<file path="config.mk">
export PLATFORM = asap7
export DESIGN_NAME = mos_decoder_sequencer
export DESIGN_NICKNAME = d
export VERILOG_FILES = /design/src/rtl/mos_decoder_sequencer.sv
export SDC_FILE = /design/constraint.sdc
export NUM_CORES = 1
export LEC_CHECK = 0
export ABC_CLOCK_PERIOD_IN_PS = 376
export BUFFER_PORTS_ARGS = -buffer_cell BUFx2_ASAP7_75t_R
export CORE_UTILIZATION = 45
export CORNER = WC
export CTS_CLUSTER_DIAMETER = 10
export DETAILED_ROUTE_END_ITERATION = 12
export PLACE_DENSITY = 0.88
export SLEW_MARGIN = 15
export SYNTH_ARGS = -nofsm -noshare
export SYNTH_HDL_FRONTEND = slang
export SYNTH_SLANG_ARGS = --single-unit
</file>
<file path="constraint.sdc">
# times in ps, capacitances in fF
create_clock -name wb_clk_i -period 376 [get_ports wb_clk_i]
set_input_delay 37.6 -clock wb_clk_i [delete_from_list [all_inputs] [get_ports wb_clk_i]]
set_output_delay 37.6 -clock wb_clk_i [all_outputs]
set_load 1 [all_outputs]
</file>
<file path="src/rtl/mos_decoder_sequencer.sv">
// Drives opcodes into a MOS decoder, waits SETTLE_CYCLES, then captures its result (single opcode or full 0x00..0xFF sweep).
// Optional build macro MOS_SEQ_SIGNATURE_EN adds a 32-bit running signature of every capture.
`timescale 1ns/1ps
module mos_decoder_sequencer #(
  parameter int unsigned SETTLE_CYCLES = 2
) (
  input  logic        wb_clk_i,
  input  logic        wb_rst_i,
  input  logic [7:0]  cmd_instr_i,
  input  logic        cmd_start_i,
  input  logic        cmd_sweep_i,
  output logic [7:0]  decoder_instr_o,
  input  logic [65:0] decoder_result_i,
  output logic [65:0] result_o,
  output logic        busy_o,
  output logic        done_o,
  output logic [31:0] signature_o
);

  localparam logic [3:0] CNT_RELOAD = 4'(SETTLE_CYCLES - 1);

  typedef enum logic [1:0] {
    IDLE    = 2'd0,
    SETTLE  = 2'd1,
    CAPTURE = 2'd2
  } state_e;

  state_e      state_q, state_d;
  logic [3:0]  cnt_q, cnt_d;
  logic        sweep_q, sweep_d;
  logic [7:0]  instr_q, instr_d;
  logic [65:0] result_q, result_d;
  logic        done_q, done_d;

  always_ff @(posedge wb_clk_i) begin
    if (wb_rst_i) begin
      state_q  <= IDLE;
      cnt_q    <= 4'd0;
      sweep_q  <= 1'b0;
      instr_q  <= 8'h00;
      result_q <= '0;
      done_q   <= 1'b0;
    end else begin
      state_q  <= state_d;
      cnt_q    <= cnt_d;
      sweep_q  <= sweep_d;
      instr_q  <= instr_d;
      result_q <= result_d;
      done_q   <= done_d;
    end
  end

  always_comb begin
    state_d  = state_q;
    cnt_d    = cnt_q;
    sweep_d  = sweep_q;
    instr_d  = instr_q;
    result_d = result_q;
    done_d   = done_q;
    case (state_q)
      IDLE: begin
        // Sweep takes priority when both requests arrive together.
        if (cmd_sweep_i) begin
          instr_d = 8'h00;
          sweep_d = 1'b1;
          cnt_d   = CNT_RELOAD;
          done_d  = 1'b0;
          state_d = SETTLE;
        end else if (cmd_start_i) begin
          instr_d = cmd_instr_i;
          sweep_d = 1'b0;
          cnt_d   = CNT_RELOAD;
          done_d  = 1'b0;
          state_d = SETTLE;
        end
      end
      SETTLE: begin
        if (cnt_q != 4'd0) begin
          cnt_d = cnt_q - 4'd1;
        end else begin
          state_d = CAPTURE;
        end
      end
      CAPTURE: begin
        result_d = decoder_result_i;
        if (!sweep_q || (instr_q == 8'hFF)) begin
          done_d  = 1'b1;
          state_d = IDLE;
        end else begin
          instr_d = instr_q + 8'd1;
          cnt_d   = CNT_RELOAD;
          state_d = SETTLE;
        end
      end
      default: begin
        state_d = IDLE;
      end
    endcase
  end

  assign decoder_instr_o = instr_q;
  assign result_o        = result_q;
  assign busy_o          = (state_q != IDLE);
  assign done_o          = done_q;

`ifdef MOS_SEQ_SIGNATURE_EN
  logic [31:0] sig_q, sig_d;
  logic        sig_clr;
  logic        sig_upd;

  function automatic logic [31:0] sig_fold(input logic [31:0] sig, input logic [65:0] r);
    return {sig[30:0], sig[31]} ^ (r[31:0] ^ r[63:32] ^ {30'b0, r[65:64]});
  endfunction

  // Cleared on exactly the same condition that accepts a command in IDLE.
  assign sig_clr = (state_q == IDLE) && (cmd_sweep_i || cmd_start_i);
  assign sig_upd = (state_q == CAPTURE);

  always_comb begin
    sig_d = sig_q;
    if (sig_clr) begin
      sig_d = 32'h0;
    end else if (sig_upd) begin
      sig_d = sig_fold(sig_q, decoder_result_i);
    end
  end

  always_ff @(posedge wb_clk_i) begin
    if (wb_rst_i) begin
      sig_q <= 32'h0;
    end else begin
      sig_q <= sig_d;
    end
  end

  assign signature_o = sig_q;
`else
  assign signature_o = 32'h0;
`endif

endmodule

</file>
### Word level (Yosys, flattened, before mapping)

Index checks and enable logic that the tools add are counted.
Widths: inputs -> output; s select.

| word-level totals | value |
|---|---|
| bits in registers | 82 |
| latch bits | 0 |
| memory bits (writable) | 0 |
| bits in read-only memories | 0 |
| bits of input ports | 78 |
| output and inout bits | 108 |
| memories kept | 0 |

| cells by class | value |
|---|---|
| $add $sub $neg | 2 |
| multipliers | 0 |
| divide/modulo/power cells | 0 |
| $lt $le $gt $ge | 0 |
| equal/unequal tests | 8 |
| shift operators | 0 |
| multiplexer cells | 19 |
| bitwise gates (word level) | 0 |
| reduce and logical (&&, ||, !) cells | 13 |

Operator list:

| cell | count |
|---|---|
| $mux 8 | 3 |
| $mux 4 | 4 |
| $pmux 8 s2 | 1 |
| $pmux 4 s3 | 1 |
| $add 8x1->8 const B | 1 |
| $eq 8x8->1 const B | 1 |
| $ne 2x2->1 const B | 4 |
| $mux 2 | 3 |
| $pmux 2 s3 | 1 |
| $reduce_and 3->1 | 2 |
| $reduce_bool 2->1 | 3 |
| $mux 1 | 5 |
| $reduce_and 2->1 | 2 |
| $reduce_and 4->1 | 1 |
| $reduce_bool 4->1 | 1 |
| $sub 4x1->4 const B | 1 |
| $ne 3x3->1 const B | 1 |
| $reduce_bool 3->1 | 1 |
| $eq 2x1->1 const B | 1 |
| $eq 2x2->1 const B | 1 |
| $logic_not 2->1 | 1 |
| $pmux 1 s2 | 1 |
| $logic_not 1->1 | 1 |
| $logic_or 1x1->1 | 1 |

### Longest topological paths before layout

Gate-level depths: netlist of the first run.

| depth | value |
|---|---|
| word-level depth | 4 |
| mapped depth | 8 |
| gate-level depth less buffers | 5 |

### Worst setup path after synthesis of the first run

Ideal clock, no wire load.

| path | value |
|---|---|
| path kind | register to register |
| from | register instr_q[3] (netlist: decoder_instr_o[3]) |
| to | register instr_q[3] (netlist: decoder_instr_o[3]) |
| library setup time | 7.9 ps |
| data arrival time | 375.7 ps |
| path slack | -7.6 ps |
| cell stages (with the launch flop) | 8 |
| clock period less this slack | 383.6 ps |
| cell sequence | DFFHQNx1 -> OR4x1 -> OA21x2 -> AOI21x1 -> BUFx6f -> NAND2x1 -> OA211x2 -> BUFx6f |

| on the way | value |
|---|---|
| word-level cells in the longest chain between the ends | 4 |
| elaborated cells on any way between the ends | 7 |
| classes of those cells | add/sub (1); eq/ne (2); mux (2); reduce/logical (2) |

RTL lines:

| item | line | text |
|---|---|---|
| from (decl) | 31 | `logic [7:0] instr_q, instr_d;` |
| from (signal assigned) | 47 | `instr_q <= instr_d;` |
| parallel branches: the longest is 4 deep, another holds $add 8x1->8 | n/a |  |

Parallel ways; which one is timed is not known. The select of a mux whose other input is x is not followed.
A chain may end at the register's enable or synchronous reset.

### Final worst setup path of the first run

| path | value |
|---|---|
| from | register state_q[1] |
| to | register instr_q[1] (netlist: decoder_instr_o[1]) |

| on the way | value |
|---|---|
| word-level cells in the longest chain between the ends | 3 |
| elaborated cells on any way between the ends | 7 |
| classes of those cells | eq/ne (3); mux (1); reduce/logical (3) |

RTL lines:

| item | line | text |
|---|---|---|
| from (decl) | 28 | `state_e state_q, state_d;` |
| from (signal assigned) | 44 | `state_q <= state_d;` |
| $eq 2x2->1 / $logic_not 2->1 (equally long branches) | 60 | `case (state_q)` |
| $ne 2x2->1 (no line) (tied with other cells) | n/a |  |
| $reduce_and 3->1 (no line) | n/a |  |

Several ways; a longest one is shown, not always the timed one.

==> results of run 1 <==
==> through the flow <==
stage               hold slack, ps  area (um2)
floorplan                     28.9        60.2
global placement              70.5        65.6
detailed placement            72.4        65.6
CTS                          0.739        69.0
global route                  2.69        69.1
finish                        10.1        69.1
==> final cells by class <==
type	instances	share of cell area
timing repair buffer	183	0.204
sequential	82	0.347
tie	32	0.0203
inverter	83	0.0532
clock inverter	3	0.00359
tap	84	0.0355
clock buffer	13	0.0319
multi-input combinational	202	0.304
==> power groups by stage <==
stage | Combinational [W] | Sequential, W | Clock, W
5_1_grt | 0.000145 | 0.000246 | 0.000177
3_5_place_dp | 0.000133 | 0.000254 | 0
2_1_floorplan | 0.000112 | 0.000254 | 0
4_1_cts | 0.000138 | 0.000245 | 0.000170
3_3_place_gp | 0.000131 | 0.000254 | 0
6_report | 0.000138 | 0.000245 | 0.000169
==> final timing paths <==
path,startpoint,endpoint,slack [ps],cells after the start
max,state_q[1],decoder_instr_o[1],-0.4,5
min,cmd_instr_i[7],decoder_instr_o[7],10,3
max reg2reg,state_q[1],decoder_instr_o[1],-0.4,5
min reg2reg,cnt_q[0],cnt_q[0],94,1
==> repair_timing <==
item                                    4_1_cts  5_1_grt
setup buffers                                 2        1
gates resized for setup                      14        5
endpoints found under the setup margin        1       42
endpoints found under the hold margin         7        1
cloned                                        1        0
hold buffers                                  3        1
==> layer usage <==
| metal | global-route usage | up-vias | share of wire |
|---|---|---|---|
| M1 | - | 1719 | - |
| M2 | 0.168 | 2253 | 0.34 |
| M3 | 0.159 | 369 | 0.45 |
| M4 | 0.0388 | 121 | 0.12 |
| M5 | 0.0501 | 0 | 0.083 |
| M6 | 0 | 0 | 0 |
| M7 | 0 | - | 0 |
==> cell usage after synthesis, drive strengths merged <==
master,instances,area share
NAND2,6,0.0089
OAI22,2,0.0050
XNOR2,2,0.0055
XOR2,1,0.0027
OR4,3,0.0052
AND2,6,0.0089
AND4,1,0.0017
INV,83,0.062
AOI21,2,0.0040
BUF,136,0.18
OR3,70,0.10
OAI21,1,0.0020
OA21,10,0.017
OA211,72,0.14
AO221,4,0.0099
DFFHQN,82,0.41
AO32,2,0.0040
NOR2,3,0.0045
TIELO,1,0.00074
AOI211,2,0.0059
AO21,4,0.0059
OR5,1,0.0020
AND3,10,0.015
==> sequential cells by signal, indices dropped and copies added, names as in the netlist <==
signal and flops:
result_o 66, sweep_q 1, state_q 2, done_o 1, cnt_q 4, decoder_instr_o 8
==> worst min-delay path, stage by stage <==
cell,delay (ps)
BUFx2,23
AO32x1,34
OA21x2,35
==> logic make-up after synthesis <==
| group | Yosys count | synth area share |
|---|---|---|
| flops | 82 | 0.406 |
| compound gates | 99 | 0.197 |
| other cells | 1 | 0.000743 |
| xor+xnor | 3 | 0.00818 |
| simple gates | 100 | 0.150 |
| buf+inv | 219 | 0.238 |
==> impl_results.md, run 1 <==
* Crit path largest cell delay at 134 ps
* GRT Total Usage at 0.0842
* Most frequent CP cell: OA211x2
* Top Family by Delay on Critical Path: compound AO/OA/AOI/OAI gates
* Share of layout cells above drive strength 1 at 0.495
* RSZ-0062 raised after global routing: true
* Final Power at 0.000552 W
* Post-Syn Instances at a little over 500
* Total CTS buffers at 9
* Largest net degree at the start of global routing at 39
* Internal power at slightly above 0.0004 W
* Critical-path top delay cell: DFFHQNx3
* WL M2 at around 430 um
* Synth-to-layout area growth at 17.3%
* Crit path DAT at 451 ps
* Die area at around 180 um2
* Die height at between 10 and 15 um
* Gate power share at 0.249
* WP buf/inv at 1
* Final number of setup-violating endpoints at 1
* Boundary pin count at 186
* Worst rel slew slack at 0.536
* Post-Synthesis Cell Area at 58.8 um2
* Switch Pwr at between 0.0001 and 0.00015 W
* Leak at between 900 and 1000 nW
* Wire length of the first global-routing pass at between 1500 and 2000 um
* Final Hold Fails at 0
* Clock buffer depth at 2
* FF+latch area at 23.9 um2
* Core Util, Final at 0.534
* DRT iter0 DRCs at 110
* Ys Warns at 1
* Placeable Area at about 130 um2
* Clk network pwr share at 0.306
* Final Critical Period at between 300 and 400 ps
* Critical Path Source Type: flop
* Register share of total power at 0.445
* Via-to-Cell Ratio at 6.54
* CTS tree: done
* Pre-CTS setup slack at about 9.6 ps
* Via count at 4462
* Overflow after GRT at 0
* Least-Margin Pin Slew at approximately 150 ps
* Max VDD drop at between 3000 and 4000 uV
* Most frequent cells in the layout: 171 x BUFx2, 81 x DFFHQNx1, 80 x INVx1, 72 x OA211x2, 70 x OR3x1
* Seq/Total Area, Yosys at 0.406
* M3 wire len at around 570 um
* Area of the multi-input gates at about 21 um2
* Inserted Diodes at 0
* Worst Path Required at 451 ps
* Post-route ant nets at 0
* Final Slew Violations at 0
* Router iterations before antenna repair at 4
* Site Rows at 42
* HPWL after DPL at between 900 and 1000 um
* PD cells at 7990 nW/um2
* Fmax at approximately 2.7 GHz
* Critical-path cell list: OA211x2, AOI21x1, BUFx6f, AO221x1, OA211x2
* Setup WS post-layout at -0.428 ps
* Cells after DPL at 659
* Clock root buffer: BUFx4
* Failing checks: negative setup slack
* Clock transition at the registers of the reported paths at 40 ps
* Crit. End Element: flop
* Die W at around 13 um
* Detail Route M4 WL at between 150 and 200 um
* CP Max Fanout at 10
* DRT Wirelength at 1260 um
* Routed wire length per instance at about 1.8 um
* Port bufs at around 150
* Final clock skew at 7.09 ps
* Initial Utilization at 0.455
* CTS Sinks at a little over 80
* Final worst-path cycle share at 1.00
* Number of global-route vias before repair at between 4k and 5k
* Switch share at 0.267
* Seq cells post-synth at just over 80
* Commonest non-fill, non-tap cell in the layout: BUFx2
* Worst Path Class, Setup: reg2reg
* Later-pin clock latency in the skew report at 95 ps
* Net count, final at between 600 and 700
* H-tree levels at 3
* Max-cap viol count at 0
* Drt drc at 0
* Final RePlAce weighted congestion at approximately 0.56
* Non-Filler Instances at about 680
* Hold Path Class: in2reg
* Filler cells at 618
* Setup TNS Final at -0.428 ps
* Status: finished, violations left
* Mean post-synth cell area at 0.117 um2
* Synth cell types at 25
No activity file was read; power rests on OpenSTA's default activity.
==> run 2, diff against run 1 <==
- ABC_CLOCK_PERIOD_IN_PS: 376 -> 325
- CORE_ASPECT_RATIO: unset -> 0.6
- clock period: 376 -> 325 ps (I/O delays scaled with it)
==> run 2 against run 1 <==
Effect of this change:
- the flow still finishes with violations (negative setup slack)
- utilization up 1.1 points
- combinational power rose by 22%
- critical path type unchanged
- worst hold slack better by 0.88 ps
- non-clock buffer count up 15
- clock skew is 1.0 ps lower
- largest power group unchanged
- first-iteration DRC count is 15% higher
- die area up 0.82%
- critical path depth did not move
- highest routed layer unchanged
==> impl_results.md, run 2 (synthesis gave the netlist of run 1 again) <==
* Wire length of the first global-routing pass at 2050 um (+4.3%)
* Most frequent cells in the layout: 181 x BUFx2, 81 x DFFHQNx1, 77 x INVx1, 72 x OA211x2, 70 x OR3x1
* Crit path largest cell delay at 92 ps (-42 ps)
* Via count at 4516 (+1.2%)
* Critical Path Source Type: flop
* WP buf/inv at 0 (-1)
* Final Hold Fails at 0 (unchanged)
* CTS Sinks at 82 (unchanged)
* Drt drc at 0 (unchanged)
* Top sig layer: M5
* Via-to-Cell Ratio at 6.68 (+2.1%)
* Clock transition at the registers of the reported paths at 37 ps (-3 ps)
* Die area at 182 um2 (+0.82%)
* DRT Wirelength at 1300 um (+3.0%)
* Post-route ant nets at 0 (unchanged)
* Routed wire length per instance at 1.92 um (+3.9%)
* Site Rows at 32 (-24%)
* Switch share at 0.282 (+0.0144)
* HPWL after DPL at 973 um (+5.6%)
* Internal power at 0.000426 W (+5.5%)
* Worst setup path start: decoder_instr_o[0]
* Total CTS buffers at 9 (unchanged)
* Worst Path Class, Setup: reg2reg
* Die height at 10.9 um (-19%)
* Core Util, Final at 0.545 (+0.0107)
* Net count, final at 686 (+2.2%)
* CP Max Fanout at 3 (-7)
* Max VDD drop at 2400 uV (-34%)
* GRT Total Usage at 0.0852 (+0.00101)
* Fmax at 2.78 GHz (+4.7%)
* Final number of setup-violating endpoints at 70 (+69)
* Crit. End Element: flop
* Final worst-path cycle share at 1.11 (+0.105)
* Largest net degree at the start of global routing at 57 (+46%)
* Gate power share at 0.285 (+0.036)
* WL M2 at 499 um (+16%)
* Worst r2r src: decoder_instr_o[0]
* Final clock skew at 6.07 ps (-1.02 ps)
* Final Slew Violations at 0 (unchanged)
* Max-cap viol count at 0 (unchanged)
* H-tree levels at 3 (unchanged)
* Clock root buffer: BUFx4
* Status: finished, violations left
* Worst Path Required at 413 ps (-38 ps)
* M3 wire len at 545 um (-4.2%)
* Max reg flops at 66 (unchanged)
* Top Family by Delay on Critical Path: simple AND/OR/NAND/NOR gates
* PD cells at 8580 nW/um2 (+7.4%)
* Inserted Diodes at 0 (unchanged)
* DRT iter0 DRCs at 126 (+15%)
* Router iterations before antenna repair at 3 (-1)
* Synth-to-layout area growth at 17.6%
* Switch Pwr at 0.000167 W (+13%)
* Least-Margin Pin Slew at 122 ps (-26.8 ps)
* Detail Route M4 WL at 172 um (+12%)
* HP Start: cmd_instr_i[7]
* Critical-path cell list: OR5x1, OR3x1, OA21x2, AO32x1, OA21x2
* Critical-path top delay cell: DFFHQNx1
* Hold Path Class: in2reg
* Port bufs at 153 (unchanged)
* Worst rel slew slack at 0.619 (+0.0837)
* Overflow after GRT at 0 (unchanged)
* Later-pin clock latency in the skew report at 91 ps (-4 ps)
* Die W at 16.8 um (+25%)
* Crit path DAT at 448 ps (-3 ps)
* Clk network pwr share at 0.238 (-0.068)
* CTS tree: done
* Non-Filler Instances at 676 (-0.88%)
* Final RePlAce weighted congestion at 0.550 (-1.7%)
* Placeable Area at 127 um2 (-1.8%)
* Boundary pin count at 186 (unchanged)
* Commonest non-fill, non-tap cell in the layout: BUFx2
* Most frequent CP cell: OA21x2
* Failing checks: negative setup slack
* Share of layout cells above drive strength 1 at 0.513 (+0.0181)
* Setup WS post-layout at -34.6 ps (-34.2 ps)
* Register share of total power at 0.477 (+0.032)
* Clock buffer depth at 2 (unchanged)
* RSZ-0062 raised after global routing: true
* Cells after DPL at 651 (-1.2%)
* Leak at 943 nW (+2.0%)
* Final Critical Period at 360 ps (-16.8 ps)
* Initial Utilization at 0.464 (+0.00827)
* Number of global-route vias before repair at 4361 (+0.069%)
[run 2: final cells by class]
type | count | area, um2
Clock buffer | 11 | 1.33
Fill cell | 644 | 57.7
Timing Repair Buffer | 198 | 15.6
Clock inverter | 4 | 0.292
Inverter | 83 | 3.72
Tap cell | 64 | 1.87
Sequential cell | 82 | 23.9
Tie cell | 32 | 1.40
Multi-Input combinational cell | 202 | 21.1
[run 2: worst min-delay path, delay by kind of cell]
| family | cells | cell delay, ps |
|---|---|---|
| compound gates | 2 | 70 |
| buf+inv | 1 | 24 |
[run 2: final timing paths]
kind,end,slack [ps],depth (start not counted)
max,decoder_instr_o[7],-35,5
min,decoder_instr_o[7],11,3
max reg2reg,decoder_instr_o[7],-35,5
min reg2reg,cnt_q[3],92,2
[run 2: metrics by stage]
stage / TNS [ps] / power (W) / cell area (um2) / worst slack [ps] / hold slack (ps)
detailed placement: -1158 / 0.000454 / 66.1 / -29.7 / 68.3
finish: -1768 / 0.000594 / 69.2 / -34.6 / 11.0
floorplan: -961 / 0.000426 / 60.6 / -57.7 / 23.8
global route: -2177 / 0.000612 / 69.2 / -42.3 / 4.30
global placement: -867 / 0.000451 / 66.1 / -23.7 / 68.0
CTS: -880 / 0.000592 / 68.6 / -30.9 / 6.18
[run 2: power by group through the flow]
stage | clock (W) | combinational, W | sequential (W)
finish | 0.000141 | 0.000169 | 0.000283
global route | 0.000150 | 0.000178 | 0.000284
CTS | 0.000143 | 0.000166 | 0.000283
detailed placement | 0 | 0.000161 | 0.000293
global placement | 0 | 0.000159 | 0.000293
floorplan | 0 | 0.000132 | 0.000293
[run 2: per-layer routing]
layer | up-vias | track usage
M7 | - | 0
M6 | 0 | 0
M5 | 0 | 0.0362
M4 | 114 | 0.0408
M3 | 387 | 0.146
M2 | 2267 | 0.198
M1 | 1748 | -
[run 2: timing repair]
action                                  CTS  global route
pin swaps                                 8             5
gates resized for setup                  12            10
hold buffers                              4             0
endpoints found under the hold margin     5             0
setup buffers                             4             3
endpoints found under the setup margin   80            83
gates cloned                              0             0
==> run 3, diff against run 2 <==
- CORE_ASPECT_RATIO: 0.6 -> unset
==> run 3 against run 2 <==
Effect of this change:
- the flow still finishes with violations (negative setup slack)
- global-route usage increased by 0.27 points
- sequential share of layout area decreased by 1.6 points
- routed wire length decreased by 1.0%
- non-clock buffer count increased by 7
- clock skew increased by 1.2 ps
- combinational power increased by 4%
- first-iteration DRC count decreased by 53%
- via count increased by 0.44%
- cell count increased by 4.1%
- critical path type unchanged
==> impl_results.md, run 3 (synthesis gave the netlist of run 1 again) <==
* Status: finished, violations left
* Failing checks: negative setup slack
* Worst Path Required at 417 ps (+4 ps)
* Inserted Diodes at 0 (unchanged)
* FF-to-FF End: decoder_instr_o[4]
* Clock transition at the registers of the reported paths at 43 ps (+6 ps)
* PD cells at 9480 nW/um2 (+10%)
* Initial Utilization at 0.455 (-0.00827)
* Number of global-route vias before repair at 4432 (+1.6%)
* Port bufs at 153 (unchanged)
* Placement Cell Area at 66.2 um2 (+0.11%)
* Final worst-path cycle share at 1.15 (+0.0440)
* HP Start: decoder_result_i[30]
* Final number of setup-violating endpoints at 81 (+16%)
* RSZ-0062 raised after global routing: true
* Final Power at 0.000688 W (+16%)
* CTS Sinks at 82 (unchanged)
* Least-Margin Pin Slew at 107 ps (-14.5 ps)
* Overflow after GRT at 0 (unchanged)
* Most frequent cells in the layout: 173 x BUFx2, 81 x DFFHQNx1, 74 x INVx1, 72 x OA211x2, 70 x OR3x1
* Share of layout cells above drive strength 1 at 0.527 (+0.0143)
* Filler cells at 647 (+0.47%)
* Crit. End Element: flop
* Largest net degree at the start of global routing at 37 (-35%)
* Boundary pin count at 186 (unchanged)
* Max VDD drop at 3570 uV (+49%)
* Flop2flop setup slack at -49 ps (-14 ps)
* Wire length of the first global-routing pass at 2040 um (-0.29%)
* Routed wire length per instance at 1.82 um (-4.9%)
* Via count at 4536 (+0.44%)
* Design Area, Final at 72.6 um2 (+5.0%)
* Die height at 13.4 um (+24%)
* Cells after DPL at 665 (+2.2%)
* DRT iter0 DRCs at 59 (-53%)
* Max-cap viol count at 0 (unchanged)
* Placeable Area at 129 um2 (+1.8%)
* HPWL after DPL at 921 um (-5.4%)
* Area of the multi-input gates at 21.3 um2 (+0.83%)
* Worst rel slew slack at 0.665 (+0.0452)
* Setup TNS Final at -1809 ps (-41.4 ps)
* R2R cell count at 7 (+2)
* FF+latch area at 23.9 um2 (unchanged)
* Net count, final at 693 (+1.0%)
* Hold EP: result_o[30]
* Drt drc at 0 (unchanged)
* Post-route ant nets at 0 (unchanged)
* DRT Wirelength at 1280 um (-1.0%)
* Final RePlAce weighted congestion at 0.557 (+1.3%)
* Final Slew Violations at 0 (unchanged)
* Die W at 13.4 um (-20%)
* Crit path DAT at 466 ps (+18 ps)
* Critical Path Source Type: flop
* Non-Filler Instances at 704 (+4.1%)
* Clock buffer depth at 2 (unchanged)
* Via-to-Cell Ratio at 6.44 (-3.6%)
* Setup WS post-layout at -48.9 ps (-14.3 ps)
* Max reg flops at 66 (unchanged)
* H-tree levels at 3 (unchanged)
* Commonest non-fill, non-tap cell in the layout: BUFx2
* Die area at 180 um2 (-0.82%)
* Final Critical Period at 374 ps (+14.3 ps)
* Total CTS buffers at 9 (unchanged)
* Site Rows at 42 (+31%)
* Synth-to-layout area growth at 23.4%
* Hold Path Cell Cnt at 3 (unchanged)
* Worst Path Class, Setup: reg2reg
* Later-pin clock latency in the skew report at 97 ps (+6 ps)
* GRT Total Usage at 0.0879 (+0.00273)
* Leak at 1010 nW (+7.6%)
* Worst r2r src: state_q[1]
* CTS tree: done
* Hold Path Class: in2reg
* Final Hold Fails at 0 (unchanged)
* Fmax at 2.67 GHz (-3.8%)
* Router iterations before antenna repair at 4 (+1)
* Clock root buffer: BUFx4
* CP Max Fanout at 6 (+3)
* Final clock skew at 7.31 ps (+1.24 ps)
run 3: changes by cell type in the layout (fill, tap and decap cells not counted), sizes merged:
cell     change
INV          -2
CKINVDC      +1
BUF          +9
run 3: critical path, stage by stage (launching register included):
cell      delay, ps
DFFHQNx3        128
BUFx6f           40
INVx4            11
AND2x4           31
AOI21x1          22
BUFx6f           35
AO221x1          45
OA211x2          56
run 3: worst max-delay path by stage:
stage,start,end
detailed placement,state_q[1],cnt_q[2]
finish,state_q[1],decoder_instr_o[4]
global placement,state_q[1],cnt_q[2]
floorplan,decoder_instr_o[3],decoder_instr_o[6]
global route,state_q[1],decoder_instr_o[4]
CTS,state_q[1],decoder_instr_o[4]
run 3: timing repair:
action / CTS / global route
setup endpoints to repair: 82 / 88
setup buffers: 7 / 8
hold endpoints to repair: 8 / 4
gates cloned: 2 / 0
pin swaps: 7 / 5
hold buffers: 4 / 4
gates resized for setup: 35 / 15
run 3: layout make-up:
cell class	count	area share
inverter	83	0.0526
multi-input combinational	202	0.293
clock inverter	3	0.00683
tie	32	0.0193
sequential	82	0.330
timing repair buffer	205	0.228
clock buffer	13	0.0367
tap	84	0.0337
run 3: report_power, final:
| group | leakage [nW] | switching (W) | internal, W |
|---|---|---|---|
| logic | 740 | 0.0000815 | 0.0000938 |
| registers | 215 | 0.00000919 | 0.000273 |
| clock network | 59.2 | 0.0000894 | 0.000140 |
run 3: per-layer routing:
metal / global-route usage / routed length [um]
M7: 0 / 0
M6: 0 / 0
M5: 0.0510 / 105
M4: 0.0391 / 143
M3: 0.165 / 583
M2: 0.179 / 451
run 3: metrics by stage:
step	worst slack, ps	utilization	hold slack [ps]
3_5_place_dp	-53.5	0.512	69.6
5_1_grt	-57.4	0.562	0.0448
3_3_place_gp	-48.1	0.512	67.1
6_report	-48.9	0.562	7.31
4_1_cts	-54.2	0.554	3.42
2_1_floorplan	-57.7	-	23.8
